$ cat config.mk
export PLATFORM = asap7
export DESIGN_NAME = conv_sched
export DESIGN_NICKNAME = d
export VERILOG_FILES = /design/src/rtl/conv_sched.sv
export SDC_FILE = /design/constraint.sdc
export NUM_CORES = 1
export LEC_CHECK = 0
export ABC_AREA = 1
export BUFFER_PORTS_ARGS = -buffer_cell BUFx4_ASAP7_75t_R
export CAP_MARGIN = 25
export CORE_MARGIN = 1
export CORE_UTILIZATION = 40
export CORNER = BC
export DETAILED_ROUTE_END_ITERATION = 8
export PLACE_DENSITY = 0.71
export SYNTH_ARGS = -nofsm -noshare
export SYNTH_HDL_FRONTEND = slang
export SYNTH_SLANG_ARGS = --single-unit
export TNS_END_PERCENT = 10
$ cat constraint.sdc
# times in ps, capacitances in fF
create_clock -name clk -period 515 [get_ports clk]
set_input_delay 51.5 -clock clk [delete_from_list [all_inputs] [get_ports clk]]
set_output_delay 51.5 -clock clk [all_outputs]
set_load 1 [all_outputs]
$ cat src/rtl/conv_sched.sv
// conv_sched: raster walker over conv windows/taps driving input reads, accumulator strobes and output writes.
// Optional perf counters (perf_cycles, perf_stalls) are built when CONV_SCHED_PERF_EN is defined.
module conv_sched #(
    parameter int AW   = 16,
    parameter int DIMW = 8,
    parameter int KIW  = 8
) (
    input  logic            clk,
    input  logic            rst_n,
    input  logic            start,
    input  logic [DIMW-1:0] cfg_di_w,
    input  logic [DIMW-1:0] cfg_di_h,
    input  logic [DIMW-1:0] cfg_x_stop,
    input  logic [DIMW-1:0] cfg_y_stop,
    input  logic [DIMW-1:0] cfg_stride_x,
    input  logic [DIMW-1:0] cfg_stride_y,
    input  logic [DIMW-1:0] cfg_k_w,
    input  logic [DIMW-1:0] cfg_k_h,
    input  logic [AW-1:0]   cfg_base_in,
    input  logic [AW-1:0]   cfg_base_out,
    output logic            mi_rd,
    output logic [AW-1:0]   mi_addr,
    input  logic            mi_ready,
    output logic            acc_en,
    output logic            acc_clr,
    output logic [KIW-1:0]  k_idx,
    output logic            mo_wr,
    output logic [AW-1:0]   mo_addr,
    output logic            busy,
    output logic            done,
    output logic            err
`ifdef CONV_SCHED_PERF_EN
    ,
    output logic [31:0]     perf_cycles,
    output logic [31:0]     perf_stalls
`endif
);
    typedef enum logic [2:0] {IDLE, CHECK, TAP, DRAIN, WRITE, DONE} state_e;
    localparam int BPC = (DIMW + 2) / 3;
    state_e state_q, state_d;
    logic [DIMW-1:0] di_w_q, di_h_q, xs_q, ys_q, sx_q, sy_q, kw_q, kh_q;
    logic [DIMW-1:0] ox_q, oy_q, kx_q, ky_q, sym_q;
    logic [AW-1:0]   bin_q, bout_q, orow_q, org_q, trow_q, n_q, rstep_q, mc_q;
    logic [KIW-1:0]  kidx_q, k_idx_q;
    logic            err_q, acc_en_q, acc_clr_q;
    logic            accept, last_kx, last_ky, cfg_bad, row_wrap, y_end;
    logic [DIMW:0]   ox_nx, oy_nx;
    logic [AW-1:0]   step_add, orow_nx, org_nx;
    assign cfg_bad = kw_q == '0 || kh_q == '0 || sx_q == '0 || sy_q == '0
                   || {1'b0, xs_q} + {1'b0, kw_q} > {1'b0, di_w_q}
                   || {1'b0, ys_q} + {1'b0, kh_q} > {1'b0, di_h_q};
    assign accept   = state_q == TAP && mi_ready;
    assign last_kx  = kx_q == kw_q - 1'b1;
    assign last_ky  = ky_q == kh_q - 1'b1;
    assign ox_nx    = {1'b0, ox_q} + {1'b0, sx_q};
    assign oy_nx    = {1'b0, oy_q} + {1'b0, sy_q};
    assign row_wrap = ox_nx > {1'b0, xs_q};
    assign y_end    = row_wrap && oy_nx > {1'b0, ys_q};
    assign orow_nx  = row_wrap ? orow_q + rstep_q : orow_q;
    assign org_nx   = row_wrap ? orow_nx : org_q + AW'(sx_q);
    // stride_y*di_w is built a few bits per cycle; three edges (CHECK, TAP, DRAIN) always precede the first WRITE
    always_comb begin
        step_add = '0;
        for (int j = 0; j < BPC; j++)
            step_add = step_add + (sym_q[j] ? mc_q << j : '0);
    end
    always_comb begin
        state_d = state_q;
        case (state_q)
            IDLE:    state_d = start ? CHECK : IDLE;
            CHECK:   state_d = cfg_bad ? DONE : TAP;
            TAP:     state_d = (accept && last_kx && last_ky) ? DRAIN : TAP;
            DRAIN:   state_d = WRITE;
            WRITE:   state_d = y_end ? DONE : TAP;
            default: state_d = IDLE;
        endcase
    end
    always_ff @(posedge clk or posedge rst_n)
        if (rst_n) state_q <= IDLE;
        else       state_q <= state_d;
    always_ff @(posedge clk or posedge rst_n) begin
        if (rst_n) begin
            {di_w_q, di_h_q, xs_q, ys_q, sx_q, sy_q, kw_q, kh_q} <= '0;
            {ox_q, oy_q, kx_q, ky_q, sym_q} <= '0;
            {bin_q, bout_q, orow_q, org_q, trow_q, n_q, rstep_q, mc_q} <= '0;
            {kidx_q, k_idx_q, err_q, acc_en_q, acc_clr_q} <= '0;
        end else begin
            acc_en_q  <= accept;
            acc_clr_q <= accept && kidx_q == '0;
            k_idx_q   <= kidx_q;
            rstep_q   <= rstep_q + step_add;
            sym_q     <= sym_q >> BPC;
            mc_q      <= mc_q << BPC;
            if (state_q == IDLE && start) begin
                {di_w_q, di_h_q, xs_q, ys_q} <= {cfg_di_w, cfg_di_h, cfg_x_stop, cfg_y_stop};
                {sx_q, sy_q, kw_q, kh_q}     <= {cfg_stride_x, cfg_stride_y, cfg_k_w, cfg_k_h};
                {bin_q, bout_q}              <= {cfg_base_in, cfg_base_out};
                sym_q   <= cfg_stride_y;
                mc_q    <= AW'(cfg_di_w);
                rstep_q <= '0;
            end
            if (state_q == CHECK) begin
                err_q <= cfg_bad;
                {ox_q, oy_q, kx_q, ky_q, kidx_q, n_q} <= '0;
                {orow_q, org_q, trow_q} <= {bin_q, bin_q, bin_q};
            end
            if (accept) begin
                kidx_q <= kidx_q + 1'b1;
                kx_q   <= last_kx ? '0 : kx_q + 1'b1;
                if (last_kx) begin
                    ky_q   <= last_ky ? '0 : ky_q + 1'b1;
                    trow_q <= trow_q + AW'(di_w_q);
                end
            end
            if (state_q == WRITE) begin
                n_q    <= n_q + 1'b1;
                kidx_q <= '0;
                ox_q   <= row_wrap ? '0 : ox_nx[DIMW-1:0];
                oy_q   <= row_wrap ? oy_nx[DIMW-1:0] : oy_q;
                orow_q <= orow_nx;
                org_q  <= org_nx;
                trow_q <= org_nx;
            end
        end
    end
    assign mi_rd   = state_q == TAP;
    assign mi_addr = trow_q + AW'(kx_q);
    assign acc_en  = acc_en_q;
    assign acc_clr = acc_clr_q;
    assign k_idx   = k_idx_q;
    assign mo_wr   = state_q == WRITE;
    assign mo_addr = bout_q + n_q;
    assign busy    = state_q != IDLE;
    assign done    = state_q == DONE;
    assign err     = done && err_q;
`ifdef CONV_SCHED_PERF_EN
    logic [31:0] pc_q, ps_q;
    always_ff @(posedge clk or posedge rst_n) begin
        if (rst_n) begin
            pc_q <= '0;
            ps_q <= '0;
        end else if (state_q == IDLE && start) begin
            pc_q <= '0;
            ps_q <= '0;
        end else begin
            pc_q <= (busy && ~&pc_q) ? pc_q + 1'b1 : pc_q;
            ps_q <= (mi_rd && !mi_ready && ~&ps_q) ? ps_q + 1'b1 : ps_q;
        end
    end
    assign perf_cycles = pc_q;
    assign perf_stalls = ps_q;
`endif
endmodule

-- Word-level counts from Yosys, hierarchy flattened
Cells that the tools add are included.
- add/sub/neg operators: 18
- magnitude comparators: 4
- equal/unequal tests: 8
- mux-type cells: 35
- reduce and logical (&&, ||, !) cells: 23
- operators with widths (cell ; count):
    16-bit 2-to-1 mux ; 16
    8-bit 2-to-1 mux ; 14
    16-bit adder ; 5
    16-bit by 8-bit adder with 16-bit output ; 3
    8-bit logical NOT ; 5
    8-bit by 8-bit adder with 9-bit output ; 4
    9-bit by 8-bit > comparator with 1-bit output ; 4
    8-bit by 1-bit adder with 8-bit output, second input constant ; 3
    16-bit by 1-bit adder with 16-bit output, second input constant ; 1
    8-bit == test ; 2
    8-bit by 1-bit subtractor with 8-bit output, second input constant ; 2
    3-bit case mux with 5 select lines ; 1
    1-bit logical AND ; 7
    3-bit by 2-bit == test with 1-bit output, second input constant ; 2
    3-bit == test, second input constant ; 2
    3-bit 2-to-1 mux ; 2
    3-bit nonzero test ; 2
    1-bit logical OR ; 5
    2-bit nonzero test ; 2
    3-bit by 1-bit == test with 1-bit output, second input constant ; 1
    3-bit logical NOT ; 1
    1-bit 2-to-1 mux ; 2
    2-bit by 1-bit != test with 1-bit output, second input constant ; 1
    2-bit AND reduction ; 1
- register bits after elaboration: 254
- bits of input ports: 100
- logic and storage cells: 115

-- Longest topological paths before layout
Gate-level depths: netlist (run 1).
- depth in word-level cells: 8
- mapped depth: 20
- gate-level depth less buffers: 20

-- Least setup slack after synthesis (run 1)
Ideal clock, no wire load.
- kind: flip-flop to flip-flop
- start: register sym_q[0]
- end: register rstep_q[14]
- setup time: 14.9 ps
- data arrival time: 417.0 ps
- data required time: 500.1 ps
- setup slack: 83.1 ps
- cell stages (with the launch flop): 19
- buffers on the path: 2
- period minus slack after synthesis: 431.9 ps
- path through: DFFASRHQNx1 > BUFx2 > INVx1 > BUFx2 > NAND2x1 > FAx1 > FAx1 > NAND2x1 > OA211x2 > NOR2x1 > INVx1 > FAx1 > INVx1 > AND3x1 > AOI211x1 > OA211x2 > OA21x2 > XOR2x2 > NOR2x1
- cells in the longest elaborated chain, start to end: 5
- ends and longest elaborated chain (item ; line ; text):
    start: declaration ; 42 ; logic [DIMW-1:0] ox_q, oy_q, kx_q, ky_q, sym_q;
    start signal: assignment ; 92 ; sym_q <= sym_q >> BPC;
    start signal: assignment ; 98 ; sym_q <= cfg_stride_y;
    16-bit 2-to-1 mux ; 65 ; step_add = step_add + (sym_q[j] ? mc_q << j : '0);
    16-bit adder (2 in series) ; 65 ;
    16-bit adder ; 91 ; rstep_q <= rstep_q + step_add;
    16-bit 2-to-1 mux ; 94 ; if (state_q == IDLE && start) begin
    end signal: assignment ; 91 ;
    end: declaration ; 43 ; logic [AW-1:0] bin_q, bout_q, orow_q, org_q, trow_q, n_q, rstep_q, mc_q;
Every way passes these cells.
A chain may end at the register's enable or synchronous reset.

-- Worst setup path in the final report (run 1)
- start: register kx_q[1]
- end: output port mi_addr[15]
- cells in the longest elaborated chain, start to end: 1
- ends and longest elaborated chain (item ; line ; text):
    start: declaration ; 42 ;
    start signal: assignment ; 109 ; kx_q <= last_kx ? '0 : kx_q + 1'b1;
    16-bit by 8-bit adder with 16-bit output ; 127 ; assign mi_addr = trow_q + AW'(kx_q);
    end: declaration ; 22 ; output logic [AW-1:0] mi_addr,
Every way passes these cells.

==> qor.yml, run 1 <==
outcome:
  status: "completed"
cts:
  cts_buffers: 16
  clk_pin_slew_worst_paths_ps: 15
  insertion_delay_ps: 68
  root_buffer: "BUFx8"
  cts_resized: 0
  cts.path.max_buffers: 3
  clock_sinks: 254
  cts_max_level: 1
  cts_tree: "built"
power_and_ir_drop:
  p_comb_share_pct: 66.0
  p_sw_share_pct: 46.4
  p_switching_mw: 2.78
  finalPower_mw: 6.00
  p_int_mw: 3.22
  cellLeakagePower_nw: 170
  vdd_ir_drop_max_mv: 6.73
  p_per_area_nw_per_um2: 19400
  seqPwrFrac_pct: 24.2
  pwr-share-clk_pct: 9.8
drt:
  drt_iter0_markers: 429
  vias_per_cell: 7.03
  drt-total-wl_um: 6100
  first_pass_iters: 4
  routedWlPerCell_um: 2.23
  drc: 0
  vias: 19300
  drtAntennaViolNets: 0
  wl_m3_um: 3060
  m4RoutedLength_um: 670
  wl_m2_um: 2250
global_routing:
  grt_max_degree: 78
  grt_pass1_vias: 17800
  grt_pass1_wl_um: 9460
  grt_overflow: 0
  track_usage_pct: 9.16
cells_and_area:
  regArea_sq_um: 96.3
  fin_nets: 2643
  layout-drive-gt1-share_pct: 22.6
  area_growth_pct: 12.9
  multi_input_area_sq_um: 156
  finalNonFillerCells: 2739
  fillers: 3342
  n_antenna_cell: 0
synthesis:
  synth_warnings: 1
  synth_top_area_share_pct: 35.1
  synth_area_per_cell_sq_um: 0.129
  synth_most_common_cell: "INVx1"
  yosys_register_bits: 254
  postSynthCellCount: 2128
  synth.top_cells.by_area: "DFFASRHQNx1 35%, NOR2x1 8.5%, XOR2x2 7.8%"
  yosys.area.top_type: "DFFASRHQNx1"
  synth_ff_type: "DFFASRHQNx1"
  async_flop_share_pct: 100
  synth_area_sq_um: 274
  seq_area_frac_synth_pct: 35.1
  yosysUniqueCellTypes: 40
  synth_common_cells: "339 x INVx1, 266 x NOR2x1, 254 x DFFASRHQNx1, 206 x AO21x1, 172 x NAND2x1"
setup_path:
  cp_cell_sequence: "INVx1, FAx1, INVx1, FAx1, INVx1, AO221x1, OA21x2, NAND2x1, AOI22x1, FAx1, NOR2x1, NAND2x1, NOR2x1, AND3x1, NAND2x1, NOR2x1, XOR2x2, BUFx4"
  max_stage_delay_ps: 56
  required_ps: 464
  crit_family: "simple AND/OR/NAND/NOR gates"
  arrival_ps: 438
  cp-start-kind: "flop"
  critical_path_class: "reg -> out"
  end_kind: "primary output"
  cp.buffers_inverters: 4
  worstPathMaxFanout: 5
  critPathSlowestCell: "DFFASRHQNx1"
  crit_cells: 18
  r2r_cells: 16
timing:
  rsz0062_at_grt: "false"
  maxSlewViolCount: 0
  worst-slew-pin-transition_ps: 175
  hold_viol_final: 0
  post-route-period-util_pct: 95.1
  max-slew-margin-rel_pct: 45.2
  setup_viol: 0
  setup_tns_ps: 0
  fin_crit_ps: 490
  finalClockSkew_ps: 7.58
  fmaxAchievable_mhz: 2040
placement:
  routabilityCongestion: 0.569
  dp_hpwl_um: 4780
  port_buffers: 146
  dp.cells: 2704
floorplanning:
  start_util_pct: 40.5
  dieArea_sq_um: 794
  coreArea_sq_um: 677
  rows: 96
  die_x_um: 28.2
  ios: 147
  die_y_um: 28.2
run:
  cap_violations: 0
min_path:
  hold_class: "in -> reg"
  whs_path_depth: 2
## metrics by stage
| stage | instance area (sq um) | hold WS, ps | setup slack [ps] | util, % |
|---|---|---|---|---|
| final | 310 | 1.60 | 25.1 | 45.7 |
| after CTS | 309 | 0.0337 | 12.2 | 45.6 |
| after detailed placement | 303 | 39.4 | 53.3 | 44.7 |
| after global placement | 303 | 39.1 | 56.7 | 44.7 |
| after global routing | 310 | 0.261 | 5.09 | 45.7 |
| after floorplan | 285 | 37.1 | 83.1 | - |
## sequential cells by signal, indices dropped and copies added, names as in the netlist, 16 cells and up
signal and cells:
n_q 16, orow_q 16, bout_q 16, rstep_q 16, org_q 16, bin_q 16, trow_q 16, mc_q 16
## layer usage
metal  vias up  GRT usage, %  share of wire, %
M1        7123             -                 -
M2       10900          22.1                37
M3        1119          19.2                50
M4          99          2.12                11
M5           2          1.11               1.9
M6           0             0                 0
M7           -             0                 0
## layout by cell type (no fill, tap or decap), types with 10 or more instances in the layout
master,netlist,routed
BUFx3,7,21
TIEHIx1,1,254
BUFx4,0,146
XNOR2x2,33,33
AND2x2,110,110
AO32x1,27,27
FAx1,52,52
MAJx2,11,11
AO22x1,10,10
NAND3x1,15,15
OA21x2,46,46
INVx1,339,337
NAND2x1,172,172
XOR2x2,133,133
AOI21x1,92,92
AOI22x1,20,20
NOR2x1,266,266
AO21x1,206,206
DFFASRHQNx1,254,254
BUFx16f,0,14
OR2x2,11,11
OAI21x1,64,64
AND3x1,128,126
## logic make-up (layout without fill, tap and decap cells)
kind of cell / count (synthesis) / after routing / synth area share (%)
AO/OA/AOI/OAI: 488 / 488 / 18.9
XOR/XNOR: 167 / 167 / 9.77
adder cells (fa/ha/maj): 63 / 63 / 4.40
buffers and inverters: 426 / 543 / 7.82
flip-flops: 254 / 254 / 35.1
other: 1 / 254 / 0.0160
AND/OR/NAND/NOR: 729 / 729 / 24.0
## path summary, 6_finish.rpt
check                              end  slack (ps)           from
max                        mi_addr[15]          25        kx_q[1]
min                            ys_q[3]           2  cfg_y_stop[3]
max reg2reg                rstep_q[14]          51       sym_q[1]
min reg2reg                   k_idx[7]          39      kidx_q[7]
max in group asynchronous      ky_q[7]         387          rst_n
min in group asynchronous      kw_q[5]          12          rst_n
## layout make-up
cell class | count | area share (%)
clock buffers | 21 | 1.86
repair buffers | 178 | 5.73
tie cells | 254 | 3.59
well taps | 241 | 2.27
flip-flops and latches | 254 | 31.1
inverters | 340 | 4.83
clock inverters | 4 | 0.104
multi-input cells | 1447 | 50.5
## what timing repair did
item	CTS	global route
endpoints found under the setup margin	0	1
setup buffers	0	2
hold buffers	3	5
endpoints found under the hold margin	3	5
## power groups by stage
| stage | registers (mW) | logic, mW | clock network, mW |
|---|---|---|---|
| after floorplan | 1.36 | 3.55 | 0 |
| after global placement | 1.46 | 3.90 | 0 |
| after detailed placement | 1.47 | 3.94 | 0 |
| after CTS | 1.46 | 3.95 | 0.593 |
| after global routing | 1.48 | 4.13 | 0.613 |
| final | 1.45 | 3.96 | 0.585 |
No activity file was read; power rests on OpenSTA's default activity.
==> run 2: changes to the inputs <==
- BUFFER_PORTS_ARGS: -buffer_cell BUFx4_ASAP7_75t_R -> unset
- DONT_BUFFER_PORTS: unset -> 1
- PLACE_DENSITY: 0.71 -> 0.69
- SLEW_MARGIN: unset -> 5
==> qor.yml, run 2 (synthesized netlist as in run 1, its figures left out) <==
setup_path:
  cp_cell_sequence: "NOR2x1, FAx1, INVx1, FAx1, INVx1, AO221x1, OA21x2, NAND2x1, AOI22x1, FAx1, NOR2x1, NAND2x1, NOR2x1, AND3x1, NAND2x1, NOR2x1, XOR2x2"  # was INVx1, FAx1, INVx1, FAx1, INVx1, AO221x1, OA21x2, NAND2x1, AOI22x1, FAx1, NOR2x1, NAND2x1, NOR2x1, AND3x1, NAND2x1, NOR2x1, XOR2x2, BUFx4
  required_ps: 464  # about the same
  cp_common_cell: "NOR2x1"
  cp.buffers_inverters: 2  # was 4
  crit_family: "simple AND/OR/NAND/NOR gates"  # unchanged
  arrival_ps: 435  # was 438 ps
  worstPathMaxFanout: 8  # was 5
  max_stage_delay_ps: 64  # was 56 ps
  cp-start-kind: "flop"  # unchanged
  end_kind: "primary output"  # unchanged
  critPathSlowestCell: "DFFASRHQNx1"  # unchanged
  critical_path_class: "reg -> out"  # unchanged
timing:
  rsz0062_at_grt: "false"  # unchanged
  setup_tns_ps: 0  # unchanged
  finalClockSkew_ps: 8.14  # was 7.58 ps
  fin_crit_ps: 487  # was 490 ps
  fmaxAchievable_mhz: 2050  # was 2040 MHz
  setup_viol: 0  # unchanged
  max-slew-margin-rel_pct: 32.5  # was 45.2%
  maxSlewViolCount: 0  # unchanged
  fin_ws_ps: 28.3  # was 25.1 ps
  post-route-period-util_pct: 94.5  # was 95.1%
  hold_viol_final: 0  # unchanged
  worst-slew-pin-transition_ps: 216  # was 175 ps
floorplanning:
  die_y_um: 28.2  # unchanged
  ios: 147  # unchanged
  rows: 96  # unchanged
  coreArea_sq_um: 677  # unchanged
  dieArea_sq_um: 794  # unchanged
  die_x_um: 28.2  # unchanged
  start_util_pct: 40.5  # unchanged
cells_and_area:
  multi_input_area_sq_um: 156  # unchanged
  n_antenna_cell: 0  # unchanged
  layout-drive-gt1-share_pct: 21.7  # was 22.6%
  fillers: 3402  # was 3342
  final_cell_mix: "337 x INVx1, 266 x NOR2x1, 254 x DFFASRHQNx1, 254 x TIEHIx1, 206 x AO21x1"  # unchanged
  fin_nets: 2614  # was 2643
  mostFrequentLayoutCell: "INVx1"  # unchanged
  area_growth_pct: 10.7  # was 12.9%
  regArea_sq_um: 96.3  # unchanged
  fin_util_pct: 44.8  # was 45.7%
cts:
  root_buffer: "BUFx8"  # unchanged
  insertion_delay_ps: 68  # about the same
  cts_tree: "built"  # unchanged
  clk_pin_slew_worst_paths_ps: 14  # was 15 ps
  cts_max_level: 1  # unchanged
  cts_setup_buffers: 0  # unchanged
  cts.path.max_buffers: 3  # unchanged
  cts_resized: 0  # unchanged
  clock_sinks: 254  # unchanged
  postCtsHoldBufs: 131  # was 3
  cts_buffers: 16  # unchanged
drt:
  vias_per_cell: 7.12  # was 7.03
  drtAntennaViolNets: 0  # unchanged
  drt_iter0_markers: 412  # was 429
  first_pass_iters: 4  # unchanged
  vias: 19300  # about the same
  drc: 0  # unchanged
  routedWlPerCell_um: 2.28  # was 2.23 um
  drt-total-wl_um: 6180  # was 6100 um
power_and_ir_drop:
  finalPower_mw: 5.95  # was 6.00 mW
  cellLeakagePower_nw: 164  # was 170 nW
  p_per_area_nw_per_um2: 19600  # was 19400 nW/um^2
  vdd_ir_drop_max_mv: 6.87  # was 6.73 mV
global_routing:
  grt_pass1_vias: 17700  # was 17800
  grt_pass1_wl_um: 9460  # about the same
  track_usage_pct: 9.23  # was 9.16%
  grt_overflow: 0  # unchanged
  grt_max_degree: 95  # was 78
outcome:
  status: "completed"  # unchanged
placement:
  dp_hpwl_um: 4770  # was 4780 um
  dp_slack_ps: 72.8  # was 53.3 ps
  port_buffers: 0  # was 146
  routabilityCongestion: 0.581  # was 0.569
run:
  cap_violations: 0  # unchanged
min_path:
  hold_class: "in -> reg"  # unchanged
## run 2: report_power, final
part	internal [mW]	switching (mW)	total, mW
sequential	1.07	0.389	1.46
clock	0.337	0.274	0.611
combinational	1.76	2.12	3.88
## run 2: through the flow
step | hold WS (ps) | cells | instance area (sq um)
floorplan | 37.1 | 2381 | 285
global placement | 39.2 | 2554 | 288
detailed placement | 40.3 | 2554 | 288
CTS | 0.0599 | 2711 | 304
global route | 1.27 | 2711 | 304
finish | 3.13 | 2711 | 304
## run 2: worst paths after layout
path                       depth (start not counted)  slack (ps)     endpoint       from
hold reg to reg                                    1          37     k_idx[6]  kidx_q[6]
setup / recovery                                  17          28  mi_addr[15]    kx_q[0]
setup reg to reg                                  14          65    orow_q[0]    sx_q[1]
max in group asynchronous                          3         371   state_q[2]      rst_n
hold / removal                                     2           3    kidx_q[4]   mi_ready
min in group asynchronous                          2          10     k_idx[2]      rst_n
## run 2: metal layers
metal / GRT usage, % / part of all wire (%) / wire (um) / vias up
M3: 19.3 / 50 / 3080 / 1208
M7: 0 / 0 / 0 / -
M5: 1.38 / 2.4 / 149 / 0
M2: 22.0 / 36 / 2250 / 10900
M4: 2.26 / 11 / 697 / 110
M6: 0 / 0 / 0 / 0
M1: - / - / - / 7063
## run 2: final cells by class
type | count | area share, %
inverters | 340 | 4.93
flip-flops and latches | 254 | 31.7
repair buffers | 149 | 3.72
clock buffers | 24 | 2.05
multi-input cells | 1447 | 51.5
tie cells | 254 | 3.66
well taps | 241 | 2.32
clock inverters | 2 | 0.0576
==> run 3: changes to the inputs <==
- clock period: 515 -> 400 ps (I/O delays scaled with it)
==> qor.yml, run 3 (synthesized netlist as in run 1, its figures left out) <==
timing:
  maxSlewViolCount: 0  # unchanged
  setup_viol: 6  # was 0
  fmaxAchievable_mhz: 2300
  finalClockSkew_ps: 6.81  # was 8.14 ps
  rsz0062_at_grt: "true"  # was false
  whs_ps: 3.29  # was 3.13 ps
  max-slew-margin-rel_pct: 16.8  # was 32.5%
  post-route-period-util_pct: 109
  worst-slew-pin-transition_ps: 266  # was 216 ps
  fin_ws_ps: -35.4  # was 28.3 ps
  fin_crit_ps: 435
  hold_viol_final: 0  # unchanged
cells_and_area:
  fillers: 3264  # was 3402
  area_growth_pct: 15.1  # was 10.7%
  fin_nets: 2762  # was 2614
  mostFrequentLayoutCell: "INVx1"  # unchanged
  n_antenna_cell: 0  # unchanged
  postLayoutCellArea_sq_um: 316  # was 304 sq um
  final_cell_mix: "335 x INVx1, 266 x NOR2x1, 254 x DFFASRHQNx1, 254 x TIEHIx1, 233 x BUFx2"  # was 337 x INVx1, 266 x NOR2x1, 254 x DFFASRHQNx1, 254 x TIEHIx1, 206 x AO21x1
  layout-drive-gt1-share_pct: 26.3  # was 21.7%
cts:
  cts_tree: "built"  # unchanged
  root_buffer: "BUFx8"  # unchanged
  insertion_delay_ps: 67  # was 68 ps
  clk_pin_slew_worst_paths_ps: 17  # was 14 ps
  cts.path.max_buffers: 3  # unchanged
  cts_buffers: 16  # unchanged
  clock_sinks: 254  # unchanged
  cts_max_level: 1  # unchanged
power_and_ir_drop:
  pwr-share-clk_pct: 10.1  # was 10.3%
  vdd_ir_drop_max_mv: 9.52  # was 6.87 mV
  cellLeakagePower_nw: 175  # was 164 nW
  p_comb_share_pct: 66.4  # was 65.2%
  p_int_mw: 4.20  # was 3.17 mW
  seqPwrFrac_pct: 23.5  # was 24.5%
  p_switching_mw: 3.64  # was 2.78 mW
  finalPower_mw: 7.84  # was 5.95 mW
  p_per_area_nw_per_um2: 24800  # was 19600 nW/um^2
  p_sw_share_pct: 46.4  # was 46.7%
setup_path:
  end_kind: "primary output"  # unchanged
  arrival_ps: 395  # was 435 ps
  critical_path_class: "reg -> out"  # unchanged
  cp-startpoint: "trow_q[0]"  # was kx_q[0]
  r2r_cells: 21  # was 14
  endpoint: "mi_addr[15]"  # unchanged
  cp-start-kind: "flop"  # unchanged
  regToRegStartpoint: "trow_q[0]"  # was sx_q[1]
  worstPathMaxFanout: 2  # was 8
  required_ps: 360  # was 464 ps
  rr_endpoint: "trow_q[15]"  # was orow_q[0]
  rrSetupSlack_ps: 1  # was 65 ps
floorplanning:
  die_y_um: 28.2  # unchanged
  dieArea_sq_um: 794  # unchanged
  coreArea_sq_um: 677  # unchanged
  ios: 147  # unchanged
  start_util_pct: 40.5  # unchanged
  die_x_um: 28.2  # unchanged
  rows: 96  # unchanged
global_routing:
  use_m4_pct: 1.98  # was 2.26%
  grt.busiest_layer: "M2"  # unchanged
  grt_pass1_wl_um: 9770  # was 9460 um
  grt_overflow: 0  # unchanged
  grtUsagem3_pct: 20.3  # was 19.3%
  grt_pass1_vias: 18500  # was 17700
  track_usage_pct: 9.48  # was 9.23%
  m2_usage_pct: 22.6  # was 22.0%
  grt_max_degree: 112  # was 95
outcome:
  violations: "negative setup slack"
  status: "finished with violations"  # was completed
drt:
  drt-total-wl_um: 6340  # was 6180 um
  drt_iter0_markers: 401  # was 412
  vias: 20100  # was 19300
  vias_per_cell: 7.02  # was 7.12
  routedWlPerCell_um: 2.22  # was 2.28 um
  drc: 0  # unchanged
  drtAntennaViolNets: 0  # unchanged
  first_pass_iters: 4  # unchanged
placement:
  port_buffers: 0  # unchanged
  dpl_cell_area_sq_um: 291  # was 288 sq um
  routabilityCongestion: 0.589  # was 0.581
  dp_hpwl_um: 4870  # was 4770 um
min_path:
  hold_class: "in -> reg"  # unchanged
run:
  cap_violations: 0  # unchanged
[run 3: cell count changes in the layout (fill, tap and decap cells not counted), sizes merged]
cell | previous run | this run
CKINVDC | 0 | 1
INV | 342 | 344
BUF | 173 | 320
[run 3: worst min-delay path by stage]
stage / start / to / slack, ps / cells past startpoint
2_1_floorplan: kidx_q[7] / k_idx[7] / 37 / 1
3_3_place_gp: kidx_q[6] / k_idx[6] / 39 / 1
3_5_place_dp: kidx_q[6] / k_idx[6] / 39 / 1
4_1_cts: start / xs_q[3] / 0.2 / 3
5_1_grt: cfg_di_w[7] / mc_q[7] / 0.8 / 3
6_report: cfg_di_h[2] / di_h_q[2] / 3 / 4
[run 3: critical path: stages, from the launching register on]
cell         delay, ps
DFFASRHQNx1         46
NOR2x1              13
FAx1                17
INVx1               16
FAx1                23
INVx1                9
AO221x1             20
OA21x2              15
NAND2x1             10
AOI22x1             10
FAx1                32
NOR2x1              18
NAND2x1             15
NOR2x1              12
AND3x1              16
NAND2x1             17
NOR2x1              11
XOR2x2              27
[run 3: per-layer routing]
metal	wire (um)	up-vias
M5	105	0
M2	2280	11300
M3	3240	1294
M7	0	-
M1	-	7363
M4	722	112
M6	0	0
[run 3: area by class of cell]
| type | instances | area (sq um) | area share, % |
|---|---|---|---|
| Tie cell | 254 | 11.1 | 3.52 |
| Tap cell | 241 | 7.03 | 2.23 |
| Sequential cell | 254 | 96.3 | 30.5 |
| Timing Repair Buffer | 297 | 23.0 | 7.29 |
| Multi-Input combinational cell | 1447 | 156 | 49.6 |
| Clock inverter | 5 | 0.627 | 0.199 |
| Clock buffer | 23 | 6.09 | 1.93 |
| Inverter | 340 | 15.0 | 4.75 |
[run 3: stage by stage]
stage | utilization [%] | cells | setup TNS (ps) | setup slack [ps]
finish | 46.6 | 2861 | -108 | -35.4
global route | 46.6 | 2861 | -254 | -51.5
CTS | 46.5 | 2857 | -116 | -36.9
detailed placement | 42.9 | 2589 | -10.5 | -10.5
global placement | 42.9 | 2589 | -6.76 | -6.76
floorplan | - | 2381 | -31.9 | -31.9
[run 3: power by group through the flow]
stage | combinational (mW) | clock (mW) | sequential (mW)
2_1_floorplan | 4.57 | 0 | 1.75
3_3_place_gp | 4.96 | 0 | 1.85
3_5_place_dp | 5.01 | 0 | 1.86
4_1_cts | 5.19 | 0.797 | 1.84
5_1_grt | 5.42 | 0.825 | 1.87
6_report | 5.20 | 0.792 | 1.84
[run 3: repair_timing]
action | 4_1_cts | 5_1_grt
setup endpoints to repair | 8 | 12
setup buffers | 10 | 3
hold endpoints to repair | 156 | 1
resized for setup | 2 | 0
pin swaps | 8 | 4
hold buffers | 230 | 1
